==> src/rtl/hmc_pwr_seq_ctrl.sv <==
// hmc_pwr_seq_ctrl: HMC power-up, reset and sleep sequencer driving P_RST_N/LXRXPS and monitoring LXTXPS/FERR_N
module hmc_pwr_seq_ctrl #(
  parameter int RST_HOLD_CYCLES  = 64,
  parameter int INIT_WAIT_CYCLES = 256,
  parameter int TIMEOUT_CYCLES   = 1024,
  parameter int CNT_W            = 16
) (
  input  logic       clk,
  input  logic       res_n,
  input  logic       cfg_start,
  input  logic       cfg_sleep_req,
  input  logic       cfg_err_clr,
  output logic       P_RST_N,
  output logic       LXRXPS,
  input  logic       LXTXPS,
  input  logic       FERR_N,
  output logic [2:0] state,
  output logic       link_ready,
  output logic       timeout_err,
  output logic       fatal_err
);
  typedef enum logic [2:0] {IDLE, RST, INIT, WAIT_TX, ACTIVE, SLEEP_ENT, SLEEP, FAULT} state_t;
  localparam logic [CNT_W-1:0] RST_LAST  = CNT_W'(RST_HOLD_CYCLES - 1);
  localparam logic [CNT_W-1:0] INIT_LAST = CNT_W'(INIT_WAIT_CYCLES - 1);
  localparam logic [CNT_W-1:0] TMO_LAST  = CNT_W'(TIMEOUT_CYCLES - 1);
  state_t cur, nxt;
  logic [CNT_W-1:0] cnt;
  logic lxtxps_m, lxtxps_s, ferr_n_m, ferr_n_s;
  logic ferr_hit, abort, tmo_hit;
  assign state    = cur;
  assign ferr_hit = !ferr_n_s && (cur inside {INIT, WAIT_TX, ACTIVE, SLEEP_ENT, SLEEP});
  assign abort    = !cfg_start && (cur inside {RST, INIT, WAIT_TX, ACTIVE, SLEEP_ENT, SLEEP});
  assign tmo_hit  = !ferr_hit && !abort && nxt == FAULT && cur != FAULT;
  // two-flop synchronisers for the asynchronous HMC sideband inputs
  always_ff @(posedge clk) begin
    if (!res_n) begin
      lxtxps_m <= 1'b0;
      lxtxps_s <= 1'b0;
      ferr_n_m <= 1'b1;
      ferr_n_s <= 1'b1;
    end else begin
      lxtxps_m <= LXTXPS;
      lxtxps_s <= lxtxps_m;
      ferr_n_m <= FERR_N;
      ferr_n_s <= ferr_n_m;
    end
  end
  // next state; later assignments override earlier ones so FERR beats abort beats the per-state moves
  always_comb begin
    nxt = cur;
    case (cur)
      IDLE:      nxt = cfg_start ? RST : IDLE;
      RST:       nxt = cnt == RST_LAST ? INIT : RST;
      INIT:      nxt = cnt == INIT_LAST ? WAIT_TX : INIT;
      WAIT_TX:   nxt = lxtxps_s ? ACTIVE : cnt == TMO_LAST ? FAULT : WAIT_TX;
      ACTIVE:    nxt = cfg_sleep_req ? SLEEP_ENT : ACTIVE;
      SLEEP_ENT: nxt = !lxtxps_s ? SLEEP : cnt == TMO_LAST ? FAULT : SLEEP_ENT;
      SLEEP:     nxt = cfg_sleep_req ? SLEEP : WAIT_TX;
      FAULT:     nxt = cfg_err_clr ? IDLE : FAULT;
    endcase
    if (abort) nxt = IDLE;
    if (ferr_hit) nxt = FAULT;
  end
  // state, dwell counter and registered outputs derived from the next state
  always_ff @(posedge clk) begin
    if (!res_n) begin
      cur         <= IDLE;
      cnt         <= '0;
      P_RST_N     <= 1'b0;
      LXRXPS      <= 1'b0;
      link_ready  <= 1'b0;
      timeout_err <= 1'b0;
      fatal_err   <= 1'b0;
    end else begin
      cur         <= nxt;
      cnt         <= nxt != cur ? '0 : &cnt ? cnt : cnt + 1'b1;
      P_RST_N     <= !(nxt inside {IDLE, RST, FAULT});
      LXRXPS      <= nxt inside {WAIT_TX, ACTIVE};
      link_ready  <= nxt == ACTIVE && lxtxps_s;
      timeout_err <= (cur == FAULT && cfg_err_clr) ? 1'b0 : timeout_err | tmo_hit;
      fatal_err   <= (cur == FAULT && cfg_err_clr) ? 1'b0 : fatal_err | ferr_hit;
    end
  end
endmodule

==> config.mk <==
export PLATFORM = asap7
export DESIGN_NAME = hmc_pwr_seq_ctrl
export DESIGN_NICKNAME = d
export VERILOG_FILES = /design/src/rtl/hmc_pwr_seq_ctrl.sv
export SDC_FILE = /design/constraint.sdc
export NUM_CORES = 1
export LEC_CHECK = 0
export BUFFER_PORTS_ARGS = -buffer_cell BUFx3_ASAP7_75t_R
export CAP_MARGIN = 5
export CORE_ASPECT_RATIO = 1.75
export CORE_UTILIZATION = 40
export CORNER = WC
export DETAILED_ROUTE_END_ITERATION = 10
export GPL_TIMING_DRIVEN = 0
export SETUP_SLACK_MARGIN = 30.0
export SLEW_MARGIN = 40
export SYNTH_ARGS = -nofsm -noshare
export SYNTH_HDL_FRONTEND = slang
export SYNTH_SLANG_ARGS = --single-unit
==> constraint.sdc <==
# times in ps, capacitances in fF
create_clock -name clk -period 910 [get_ports clk]
set_input_delay 227.5 -clock clk [delete_from_list [all_inputs] [get_ports clk]]
set_output_delay 227.5 -clock clk [all_outputs]
set_load 3 [all_outputs]
---- After elaboration in Yosys (flattened, before gate mapping) ----
Cells that the tools add are included.
operators by class
  muxes and demuxes ....................... 13
  equal/unequal tests ..................... 16
  add/subtract/negate cells ............... 1
  bitwise gates (word level) .............. 3
  reductions and logical operators ........ 21
operators with widths
  kind                                                   number
  case mux 3 bit (8 select lines)                        1
  equality test 3 bit, second input constant             6
  2-to-1 mux 3 bit                                       6
  adder 16 x 1 -> 16 bit, second input constant          1
  equality test 16 x 10 -> 1 bit, second input constant  1
  equality test 16 x 6 -> 1 bit, second input constant   1
  equality test 16 x 8 -> 1 bit, second input constant   1
  AND reduction 16 bit                                   1
  equality test 3 x 2 -> 1 bit, second input constant    3
  logical AND 1 bit                                      7
  equality test 3 x 1 -> 1 bit, second input constant    2
  logical NOT 3 bit                                      2
  2-to-1 mux 2 bit                                       3
  nonzero test 6 bit                                     1
  logical NOT 1 bit                                      5
  nonzero test 5 bit                                     1
  OR reduction 2 bit                                     2
  2-to-1 mux 1 bit                                       3
  inequality test 3 bit                                  1
  inequality test 3 bit, second input constant           1
  nonzero test 3 bit                                     1
  OR 1 bit                                               2
  nonzero test 2 bit                                     1
  inverter 1 bit                                         1
word-level totals
  input bits .............................. 7
  word-level logic and storage cells ...... 65
  output and inout bits ................... 8
  register bits ........................... 28

---- Depth between registers and ports, before layout ----
Gate-level depths: netlist of the first run.
  depth in word-level cells ............... 10
  gate-level depth with buffers ........... 10
  gate-level depth less buffers ........... 8

---- Least setup slack after synthesis of the first run ----
OpenSTA, ideal clock, no wires.
  kind .................................... input to register
  from .................................... in cfg_start
  to ...................................... reg cnt[6]
  data arrival time ....................... 583.1 ps
  slack ................................... 298.5 ps
  buffers on the path ..................... 1
  cell stages on the path ................. 8
  setup time .............................. 28.5 ps
  data required time ...................... 881.5 ps
  cells stage by stage .................... AND4x1 OR3x1 OA211x2 OR2x6 XNOR2x1 AND5x2 BUFx12f AND3x4
on the way
  word-level cells in the longest chain between the ends .. 6
  elaborated cells on any way between the ends .. 8
  classes of those cells .................. 1 x eq/ne; 4 x mux; 3 x reduce/logical
RTL lines
  item                                                                         line    RTL
  start, declared                                                              10      input logic cfg_start,
  2-to-1 mux 1 bit / logical NOT 1 bit (equally long branches)                 52, 32
  case mux 3 bit (8 select lines) / logical AND 1 bit (equally long branches)  51, 32
  2-to-1 mux 3 bit (*)                                                         61      if (abort) nxt = IDLE;
  2-to-1 mux 3 bit (*)                                                         62      if (ferr_hit) nxt = FAULT;
  inequality test 3 bit (*)                                                    76      cnt <= nxt != cur ? '0 : &cnt ? cnt : cnt + 1'b1;
  OR reduction 2 bit (no line) (*)                                             --
  end signal, assigned                                                         76
  end, declared                                                                27      logic [CNT_W-1:0] cnt;
Mark *: on every way between the ends. The rest lies on a longest branch, timed or not.
A chain may end at the register's enable or synchronous reset.

---- Final worst setup path of the first run ----
  from .................................... reg cnt[1]
  to ...................................... reg cnt[6]
on the way
  word-level cells in the longest chain between the ends .. 8
  elaborated cells on any way between the ends .. 16
  classes of those cells .................. 1 x add/sub; 4 x eq/ne; 9 x mux; 2 x reduce/logical
RTL lines
  item                                                                      line    RTL
  equality test 16 x 10 -> 1 bit                                            55, 57
  2-to-1 mux 2 bit / 2-to-1 mux 3 bit (equally long branches) (2 in a row)  57, 55
  case mux 3 bit (8 select lines)                                           51      case (cur)
  2-to-1 mux 3 bit                                                          61
  2-to-1 mux 3 bit                                                          62
  inequality test 3 bit                                                     76
  OR reduction 2 bit (no line)                                              --
Parallel ways exist; a longest one is shown, timed or not.

==> results.toml, run 1 <==
[cells_and_area]
fill_cells = 332
layout-drive-gt1-share = 0.3878
area_delta_synth_final_pct = 15.23
multi_input_area_um2 = 13.72
stdcell_count = 270
fin_nets = 204
antenna_cells = 0
ff_latch_area_um2 = 8.165

[routing]
drc_errors = 0
antenna_left = 0
viasPerCell = 5.911
drtIter0Drc = 19
dr.pass1.iters = 2
wl_m4_um = 18
wl_um = 433
wl_m2_um = 134
vias = 1596
wire_per_inst_um = 1.604
wl_m3_um = 270

[worst_setup_path]
cp_data_required_time_ps = 967
r2r_end = "cnt[6]"
cp-end-kind = "flop"
reg2reg_slack_ps = 315
worst-path-max-fanout = 10
r2r_start = "cnt[1]"
start_kind = "flop"
critical_path_class = "flop to flop"
ff2ff_path_depth = 9
cp.arrival_ps = 652

[synthesis]
synth_nets = 186
synth_most_common_cell = "DFFHQNx1"
synthTopCellsByArea = "DFFHQNx1 34%, NAND2x1 5.5%, AND2x4 4.3%"
syn_area_um2 = 23.84
syn_area_per_cell_um2 = 0.1332
ys_async_sr_fraction = 0
ys.flop_type = "DFFHQNx1"
syn_inst = 179
yosys_warnings = 1
synth_top_area_cell = "DFFHQNx1"
ys_seq_area_frac = 0.3425
netlist_top_cells_count = "28 x DFFHQNx1, 15 x INVx1, 15 x NAND2x1"
ys_types = 39
ys_ff_latch = 28
synth_top_cell_area_share = 0.3425

[cts]
post-cts-setup-buffers = 0
cts-resized-gates = 0
hold_buffers = 0
clkTransAtPathRegs_ps = 74
cts_buffers = 3
cts.sinks = 28
cts_tree = "done"
htreeDepth = 1
root_buffer = "BUFx2"
insertion_delay_ps = 78
cts_buffer_depth = 2

[sta]
setup_tns_ps = 0
finalSetupViolCount = 0
layout_setup_ws_ps = 314.8
drv_slew = 0
clock_skew_ps = 9.963
worst-slew-pin-transition_ps = 147.8
rsz0062_at_grt = "no"
min_period_ps = 595.2
max-slew-margin-rel = 0.5383
fmax_mhz = 1680
fin_hold_ws_ps = 68.25
hold_violations = 0
fin_crit_sh = 0.6541

[die]
die_h_um = 12.21
core-area_um2 = 57.72
start_util = 0.4130
fp-row-count = 37
die_w_um = 7.835
die_area_um2 = 95.67
pin_count = 15

[power]
powerDensity_mw_per_mm2 = 1729
ir_drop_uv = 954.3
p_leak_nw = 381.8
power.total_mw = 0.04750

[global_routing]
overflow = 0
grt_pass1_vias = 1602
grtUsageTotal = 0.05766
grt_pass1_wl_um = 702
grt_max_degree = 16

[outcome]
status = "complete, no violations"

[placed_design]
hpwl_um = 352.9
place_inst = 266
portBuffers = 13
routabilityCongestion = 0.5480
place_ws_ps = 234.5

[worst_hold_path]
holdPathEnd = "ferr_n_s"
hp-class = "flop to flop"
whs_path_depth = 1
hp-start = "ferr_n_m"

[job]
drv_cap = 0
==> through the flow <==
step	area, um^2	util
2_1_floorplan	23.84	-
5_1_grt	27.47	0.4759
4_1_cts	27.47	0.4759
3_3_place_gp	27.13	0.4701
3_5_place_dp	27.13	0.4701
6_report	27.47	0.4759
==> power breakdown <==
part / internal [mW] / switching (mW)
logic: 0.00255 / 0.00271
clock network: 0.00423 / 0.00830
registers: 0.0290 / 0.000333
total: 0.0358 / 0.0113
==> worst max-delay path by stage <==
| stage | from | end | slack [ps] | cells after the start |
|---|---|---|---|---|
| after floorplan | cfg_start | cnt[6] | 298 | 8 |
| after global placement | cfg_start | cnt[6] | 234 | 9 |
| after detailed placement | cfg_start | cnt[6] | 234 | 9 |
| after CTS | cnt[1] | cnt[6] | 316 | 9 |
| after global routing | cnt[1] | cnt[6] | 299 | 9 |
| final | cnt[1] | cnt[6] | 315 | 9 |
==> flip-flops by register name (all words and copies together), names as in the netlist <==
| signal | count |
|---|---|
| cnt | 16 |
| lxtxps_s | 1 |
| state | 3 |
| LXRXPS | 1 |
| timeout_err | 1 |
| P_RST_N | 1 |
| link_ready | 1 |
| ferr_n_s | 1 |
| ferr_n_m | 1 |
| fatal_err | 1 |
| lxtxps_m | 1 |
==> layout by cell type (no fill, tap or decap), types with 4 or more instances in the layout <==
| cell type | Yosys | routed |
|---|---|---|
| AND2x2 | 4 | 4 |
| AND2x4 | 7 | 7 |
| AND3x1 | 11 | 11 |
| AND4x1 | 6 | 6 |
| AO21x1 | 7 | 7 |
| BUFx2 | 4 | 7 |
| BUFx3 | 3 | 16 |
| DFFHQNx1 | 28 | 28 |
| INVx1 | 15 | 15 |
| NAND2x1 | 15 | 15 |
| NOR2x1 | 8 | 8 |
| OA211x2 | 5 | 5 |
| OA21x2 | 6 | 6 |
| OAI21x1 | 4 | 4 |
| OR2x2 | 6 | 6 |
| OR3x1 | 11 | 11 |
| OR4x1 | 4 | 4 |
| XOR2x2 | 5 | 5 |
==> metal layers <==
metal,vias up,track usage,part of all wire
M7,-,0,0
M6,0,0,0
M5,0,0.01644,0.021
M4,9,0.01474,0.042
M3,55,0.1504,0.62
M2,888,0.08958,0.31
M1,644,-,-
==> critical path, cell delays in order (launching register included) <==
cell and delay (ps):
DFFHQNx1 115, OR4x2 97, NOR2x2 29, AND3x1 46
OA211x2 48, OR2x6 39, XNOR2x1 34, AND5x2 83
BUFx12f 42, AND3x4 37
==> final cells by class <==
type | instances | share of cell area
Tap cell | 74 | 0.07856
Buffer | 10 | 0.04034
Multi-Input combinational cell | 123 | 0.4995
Clock buffer | 4 | 0.01221
Inverter | 18 | 0.03079
Timing Repair Buffer | 13 | 0.04140
Sequential cell | 28 | 0.2972
==> kinds of logic (layout without fill, tap and decap cells) <==
family,Yosys count,count (layout),share of synthesized area
fa+ha+maj,1,1,0.005505
xor+xnor,8,8,0.05505
compound gates,32,32,0.1517
buf+inv,28,45,0.08196
simple gates,82,82,0.3633
flops,28,28,0.3425
Note: power is estimated with default switching activity, not from simulation.
==> run 2: changes to the inputs <==
==> constraint.sdc (replaced) <==
# times in ps, capacitances in fF
create_clock -name clk -period 510 [get_ports clk]
set_input_delay 127.5 -clock clk [delete_from_list [all_inputs] [get_ports clk]]
set_output_delay 127.5 -clock clk [all_outputs]
set_load 3 [all_outputs]
==> run 2 against run 1 <==
  * The run now ends with setup timing unresolved
  * Via count rose by 4.0%
  * Power rose by 78%
  * Critical path depth did not move
  * Sequential power rose by 78%
  * Worst setup slack got worse by 360 ps
  * Die area did not move
  * Register-to-register slack got worse by 360 ps
  * Clock skew fell by 1.5 ps
  * Core utilization rose by 4.0 points
  * Largest power group unchanged
==> results.toml, run 2 (same netlist as run 1, synthesis figures left out) <==
[outcome]
status = "finished with violations"
violations = "setup timing"

[sta]
fmax_mhz = 1794
setup_tns_ps = -592.7
clock_skew_ps = 8.507
layout_setup_ws_ps = -47.37
rsz0062_at_grt = "yes"
max-slew-margin-rel = 0.7076
worst-slew-pin-transition_ps = 93.58
fin_crit_sh = 1.093
drv_slew = 0
min_period_ps = 557.4
finalSetupViolCount = 17
hold_violations = 0

[placed_design]
place_inst = 266
portBuffers = 13
routabilityCongestion = 0.5260
place_area_um2 = 27.13
hpwl_um = 328.6

[routing]
drc_errors = 0
vias = 1660
drtIter0Drc = 16
wl_um = 447
antenna_left = 0
dr.pass1.iters = 2
viasPerCell = 5.570
wire_per_inst_um = 1.500

[die]
pin_count = 15
start_util = 0.4130
die_w_um = 7.835
fp-row-count = 37
die_area_um2 = 95.67
core-area_um2 = 57.72
die_h_um = 12.21

[cts]
htreeDepth = 1
insertion_delay_ps = 80
cts_buffer_depth = 2
cts_tree = "done"
cts.sinks = 28
hold_buffers = 0
clkTransAtPathRegs_ps = 74
cts_buffers = 3
root_buffer = "BUFx2"

[worst_setup_path]
r2r_start = "cnt[3]"
cp_slowest_cell = "DFFHQNx1"
worst_path_dominant_cell_family = "simple AND/OR/NAND/NOR gates"
cp-end-kind = "flop"
cp.arrival_ps = 620
ff2ff_path_depth = 9
cp_data_required_time_ps = 573
r2r_end = "cnt[14]"
reg2reg_slack_ps = -47
path_cells = "OR4x2, NOR2x2, AND4x1, AO22x2, AO21x1, XNOR2x1, AND5x2, OA211x2, BUFx3"
critical_path_class = "flop to flop"
worst-path-max-fanout = 7
path_buf_inv = 1
start_kind = "flop"
cpPeakStageDelay_ps = 99

[global_routing]
grt_max_degree = 17
grt_pass1_wl_um = 743
grt_pass1_vias = 1655
overflow = 0
grtUsageTotal = 0.06187

[cells_and_area]
antenna_cells = 0
design_area_um2 = 29.76
layout-drive-gt1-share = 0.4777
fin_util = 0.5155
most-common-layout-cells = "28 x DFFHQNx1, 25 x BUFx3, 24 x BUFx2, 15 x NAND2x1, 14 x INVx1"
largest_reg_flops = 16
final_common_cell = "DFFHQNx1"
fill_cells = 325
area_delta_synth_final_pct = 24.83
ff_latch_area_um2 = 8.165
max_flop_register = "cnt"
stdcell_count = 298
multi_input_area_um2 = 13.75
fin_nets = 232

[worst_hold_path]
hp-start = "LXTXPS"
whs_path_depth = 2
hp-class = "input pin to flop"
holdPathEnd = "lxtxps_m"

[power]
power.total_mw = 0.08462
p_leak_nw = 443.9
powerDensity_mw_per_mm2 = 2844
ir_drop_uv = 2063

[job]
drv_cap = 0
==> run 2: changes by cell type in the layout (fill, tap and decap cells not counted), sizes merged <==
cell / delta
BUF: +27
INV: +1
==> run 2: routing by layer <==
layer | share of wire | track usage | up-vias | wire (um)
M1 | - | - | 700 | -
M2 | 0.31 | 0.1072 | 894 | 139
M3 | 0.61 | 0.1510 | 55 | 271
M4 | 0.045 | 0.01161 | 11 | 20
M5 | 0.036 | 0.02379 | 0 | 16
M6 | 0 | 0 | 0 | 0
M7 | 0 | 0 | - | 0
==> run 2: per-stage QoR <==
step	hold slack (ps)	setup slack (ps)
2_1_floorplan	67.36	-27.18
3_3_place_gp	67.54	-63.22
3_5_place_dp	69.75	-67.36
4_1_cts	58.73	-47.59
5_1_grt	54.40	-53.97
6_report	61.22	-47.37
==> run 2: what timing repair did <==
item,CTS,global route
setup endpoints to repair,19,20
cloned,1,0
pin swaps,11,11
resized for setup,2,10
setup buffers,20,7
==> run 2: cell type report <==
type	instances	share of cell area
clock inverters	1	0.002450
multi-input cells	123	0.4620
inverters	18	0.02891
repair buffers	41	0.1132
flip-flops and latches	28	0.2744
well taps	74	0.07251
clock buffers	3	0.007349
plain buffers	10	0.03920
==> run 2: report_power, final <==
part / internal (mW) / switching [mW] / total (mW)
Sequential: 0.0517 / 0.000470 / 0.0523
Combinational: 0.00551 / 0.00515 / 0.0110
Clock: 0.00555 / 0.0158 / 0.0213
==> run 2: worst max-delay path by stage <==
| stage | depth (start not counted) | slack (ps) | endpoint | from |
|---|---|---|---|---|
| after global placement | 10 | -63 | cnt[9] | state[2] |
| after global routing | 9 | -54 | cnt[14] | cnt[3] |
| final | 9 | -47 | cnt[14] | cnt[3] |
| after CTS | 9 | -48 | cnt[9] | cnt[3] |
| after detailed placement | 10 | -67 | cnt[9] | state[2] |
| after floorplan | 9 | -27 | cnt[6] | cnt[5] |
==> run 3: changes to the inputs <==
--- a/config.mk
+++ b/config.mk
@@ -10,6 +10,7 @@
 export CORE_ASPECT_RATIO = 1.75
 export CORE_UTILIZATION = 40
 export CORNER = WC
+export CTS_BUF_LIST = BUFx4_ASAP7_75t_R BUFx8_ASAP7_75t_R BUFx16f_ASAP7_75t_R
 export DETAILED_ROUTE_END_ITERATION = 10
 export GPL_TIMING_DRIVEN = 0
 export SETUP_SLACK_MARGIN = 30.0
==> run 3 against run 2 <==
  * The run still ends with setup timing unresolved
  * Worst setup slack improved by 19 ps
  * Final area is 1.3% lower
  * Fmax increased by 3.5%
  * Global-route usage down 0.083 points
  * Via count is 1.0% lower
  * Die area unchanged
  * Wire length is 2.2% lower
  * Combinational power down 5%
  * Clock power up 15%
  * Critical endpoint is now cnt[6]
  * Highest routed layer unchanged
==> results.toml, run 3 (same netlist as run 1, synthesis figures left out) <==
[outcome]
status = "finished with violations"
violations = "setup timing"

[die]
start_util = 0.4130
core-area_um2 = 57.72
die_area_um2 = 95.67
pin_count = 15
die_h_um = 12.21
fp-row-count = 37
die_w_um = 7.835

[cells_and_area]
final_common_cell = "DFFHQNx1"
ff_latch_area_um2 = 8.165
fin_nets = 227
largest_reg_flops = 16
fin_util = 0.5090
max_flop_register = "cnt"
most-common-layout-cells = "28 x DFFHQNx1, 22 x BUFx3, 20 x BUFx2, 15 x NAND2x1, 14 x INVx1"
multi_input_area_um2 = 13.73
antenna_cells = 0
fill_cells = 318
layout-drive-gt1-share = 0.4612
area_delta_synth_final_pct = 23.24

[sta]
max-slew-margin-rel = 0.7154
min_period_ps = 538.5
rsz0062_at_grt = "yes"
fmax_mhz = 1857
clock_skew_ps = 4.771
fin_crit_sh = 1.056
finalSetupViolCount = 14
drv_slew = 0
layout_setup_ws_ps = -28.53
worst-slew-pin-transition_ps = 91.06
hold_violations = 0

[global_routing]
grt_pass1_vias = 1642
grtUsageTotal = 0.06104
grt_max_degree = 17
overflow = 0
grt_pass1_wl_um = 734

[routing]
viasPerCell = 5.608
drtIter0Drc = 19
drc_errors = 0
antenna_left = 0
wl_um = 437
wire_per_inst_um = 1.491
vias = 1643
dr.pass1.iters = 4

[cts]
cts.sinks = 28
clkTransAtPathRegs_ps = 44
cts_tree = "done"
htreeDepth = 1
insertion_delay_ps = 80
root_buffer = "BUFx4"
cts_buffer_depth = 2
hold_buffers = 0
cts_buffers = 3

[worst_setup_path]
start_kind = "flop"
reg2reg_slack_ps = -29
critical_path_class = "flop to flop"
cp_slowest_cell = "OR4x2"
cpPeakStageDelay_ps = 93
path_cells = "OR4x2, NOR2x2, AND4x1, AO22x2, AO21x1, XNOR2x1, AND5x2, BUFx12f, AND3x4"
r2r_start = "cnt[0]"
cp-end-kind = "flop"
path_buf_inv = 1
cp.arrival_ps = 600
worst-path-max-fanout = 10
worst_path_dominant_cell_family = "simple AND/OR/NAND/NOR gates"
cp_data_required_time_ps = 572
ff2ff_path_depth = 9
r2r_end = "cnt[6]"

[placed_design]
hpwl_um = 328.6
portBuffers = 13
routabilityCongestion = 0.5260

[power]
ir_drop_uv = 2209
swShare = 0.2403
powerDensity_mw_per_mm2 = 2967
seq_power_share = 0.599
p_clk_frac = 0.282
power.total_mw = 0.08715
comb_power_share = 0.120
switching_power_mw = 0.02094
p_leak_nw = 433.1
intPower_mw = 0.06578

[worst_hold_path]
hp-start = "ferr_n_m"
hp-class = "flop to flop"
holdPathEnd = "ferr_n_s"
whs_path_depth = 1

[job]
drv_cap = 0
==> run 3: worst register-to-register path: stages, from the launching register on <==
cell and delay (ps):
DFFHQNx1 87, OR4x2 93, NOR2x2 22, AND4x1 52
AO22x2 38, AO21x1 34, XNOR2x1 37, AND5x2 80
BUFx12f 41, AND3x4 37
==> run 3: metrics by stage <==
| step | hold slack, ps | setup TNS, ps | instance area [um^2] | worst slack [ps] | cells |
|---|---|---|---|---|---|
| finish | 68.09 | -312.8 | 29.38 | -28.53 | 293 |
| global route | 65.22 | -500.5 | 29.38 | -41.46 | 293 |
| CTS | 67.43 | -362.2 | 29.16 | -33.70 | 290 |
| detailed placement | 69.75 | -867.1 | 27.13 | -67.36 | 266 |
| global placement | 67.54 | -793.8 | 27.13 | -63.22 | 266 |
| floorplan | 67.36 | -250.1 | 23.84 | -27.18 | 179 |
==> run 3: routing by layer <==
layer / up-vias / part of all wire / global-route usage / wire length, um
M5: 0 / 0.034 / 0.02379 / 15
M4: 13 / 0.046 / 0.01161 / 20
M3: 62 / 0.60 / 0.1475 / 264
M6: 0 / 0 / 0 / 0
M1: 689 / - / - / -
M7: - / 0 / 0 / 0
M2: 879 / 0.31 / 0.1072 / 137
==> run 3: area by class of cell <==
type	count	area share
Sequential cell	28	0.2779
Buffer	10	0.04069
Clock buffer	3	0.01042
Inverter	18	0.02928
Multi-Input combinational cell	123	0.4675
Tap cell	74	0.07345
Timing Repair Buffer	36	0.09826
Clock inverter	1	0.002481
==> run 3: timing repair <==
action / in CTS / in global routing
setup buffers: 20 / 3
resized for setup: 8 / 0
endpoints found under the setup margin: 19 / 19
pin swaps: 7 / 3
==> run 3: power by group through the flow <==
| stage | logic, mW | registers, mW | clock network, mW |
|---|---|---|---|
| floorplan | 0.00760 | 0.0544 | 0 |
| global placement | 0.00953 | 0.0545 | 0 |
| detailed placement | 0.00958 | 0.0545 | 0 |
| CTS | 0.0104 | 0.0522 | 0.0253 |
| global route | 0.0109 | 0.0522 | 0.0268 |
| finish | 0.0104 | 0.0522 | 0.0245 |
==> run 3: worst max-delay path by stage <==
stage,endpoint,from,slack (ps),cells past startpoint
final,cnt[6],cnt[0],-29,9
after global routing,cnt[6],cnt[0],-41,9
after detailed placement,cnt[9],state[2],-67,10
after global placement,cnt[9],state[2],-63,10
after floorplan,cnt[6],cnt[5],-27,9
after CTS,cnt[9],cnt[3],-34,9
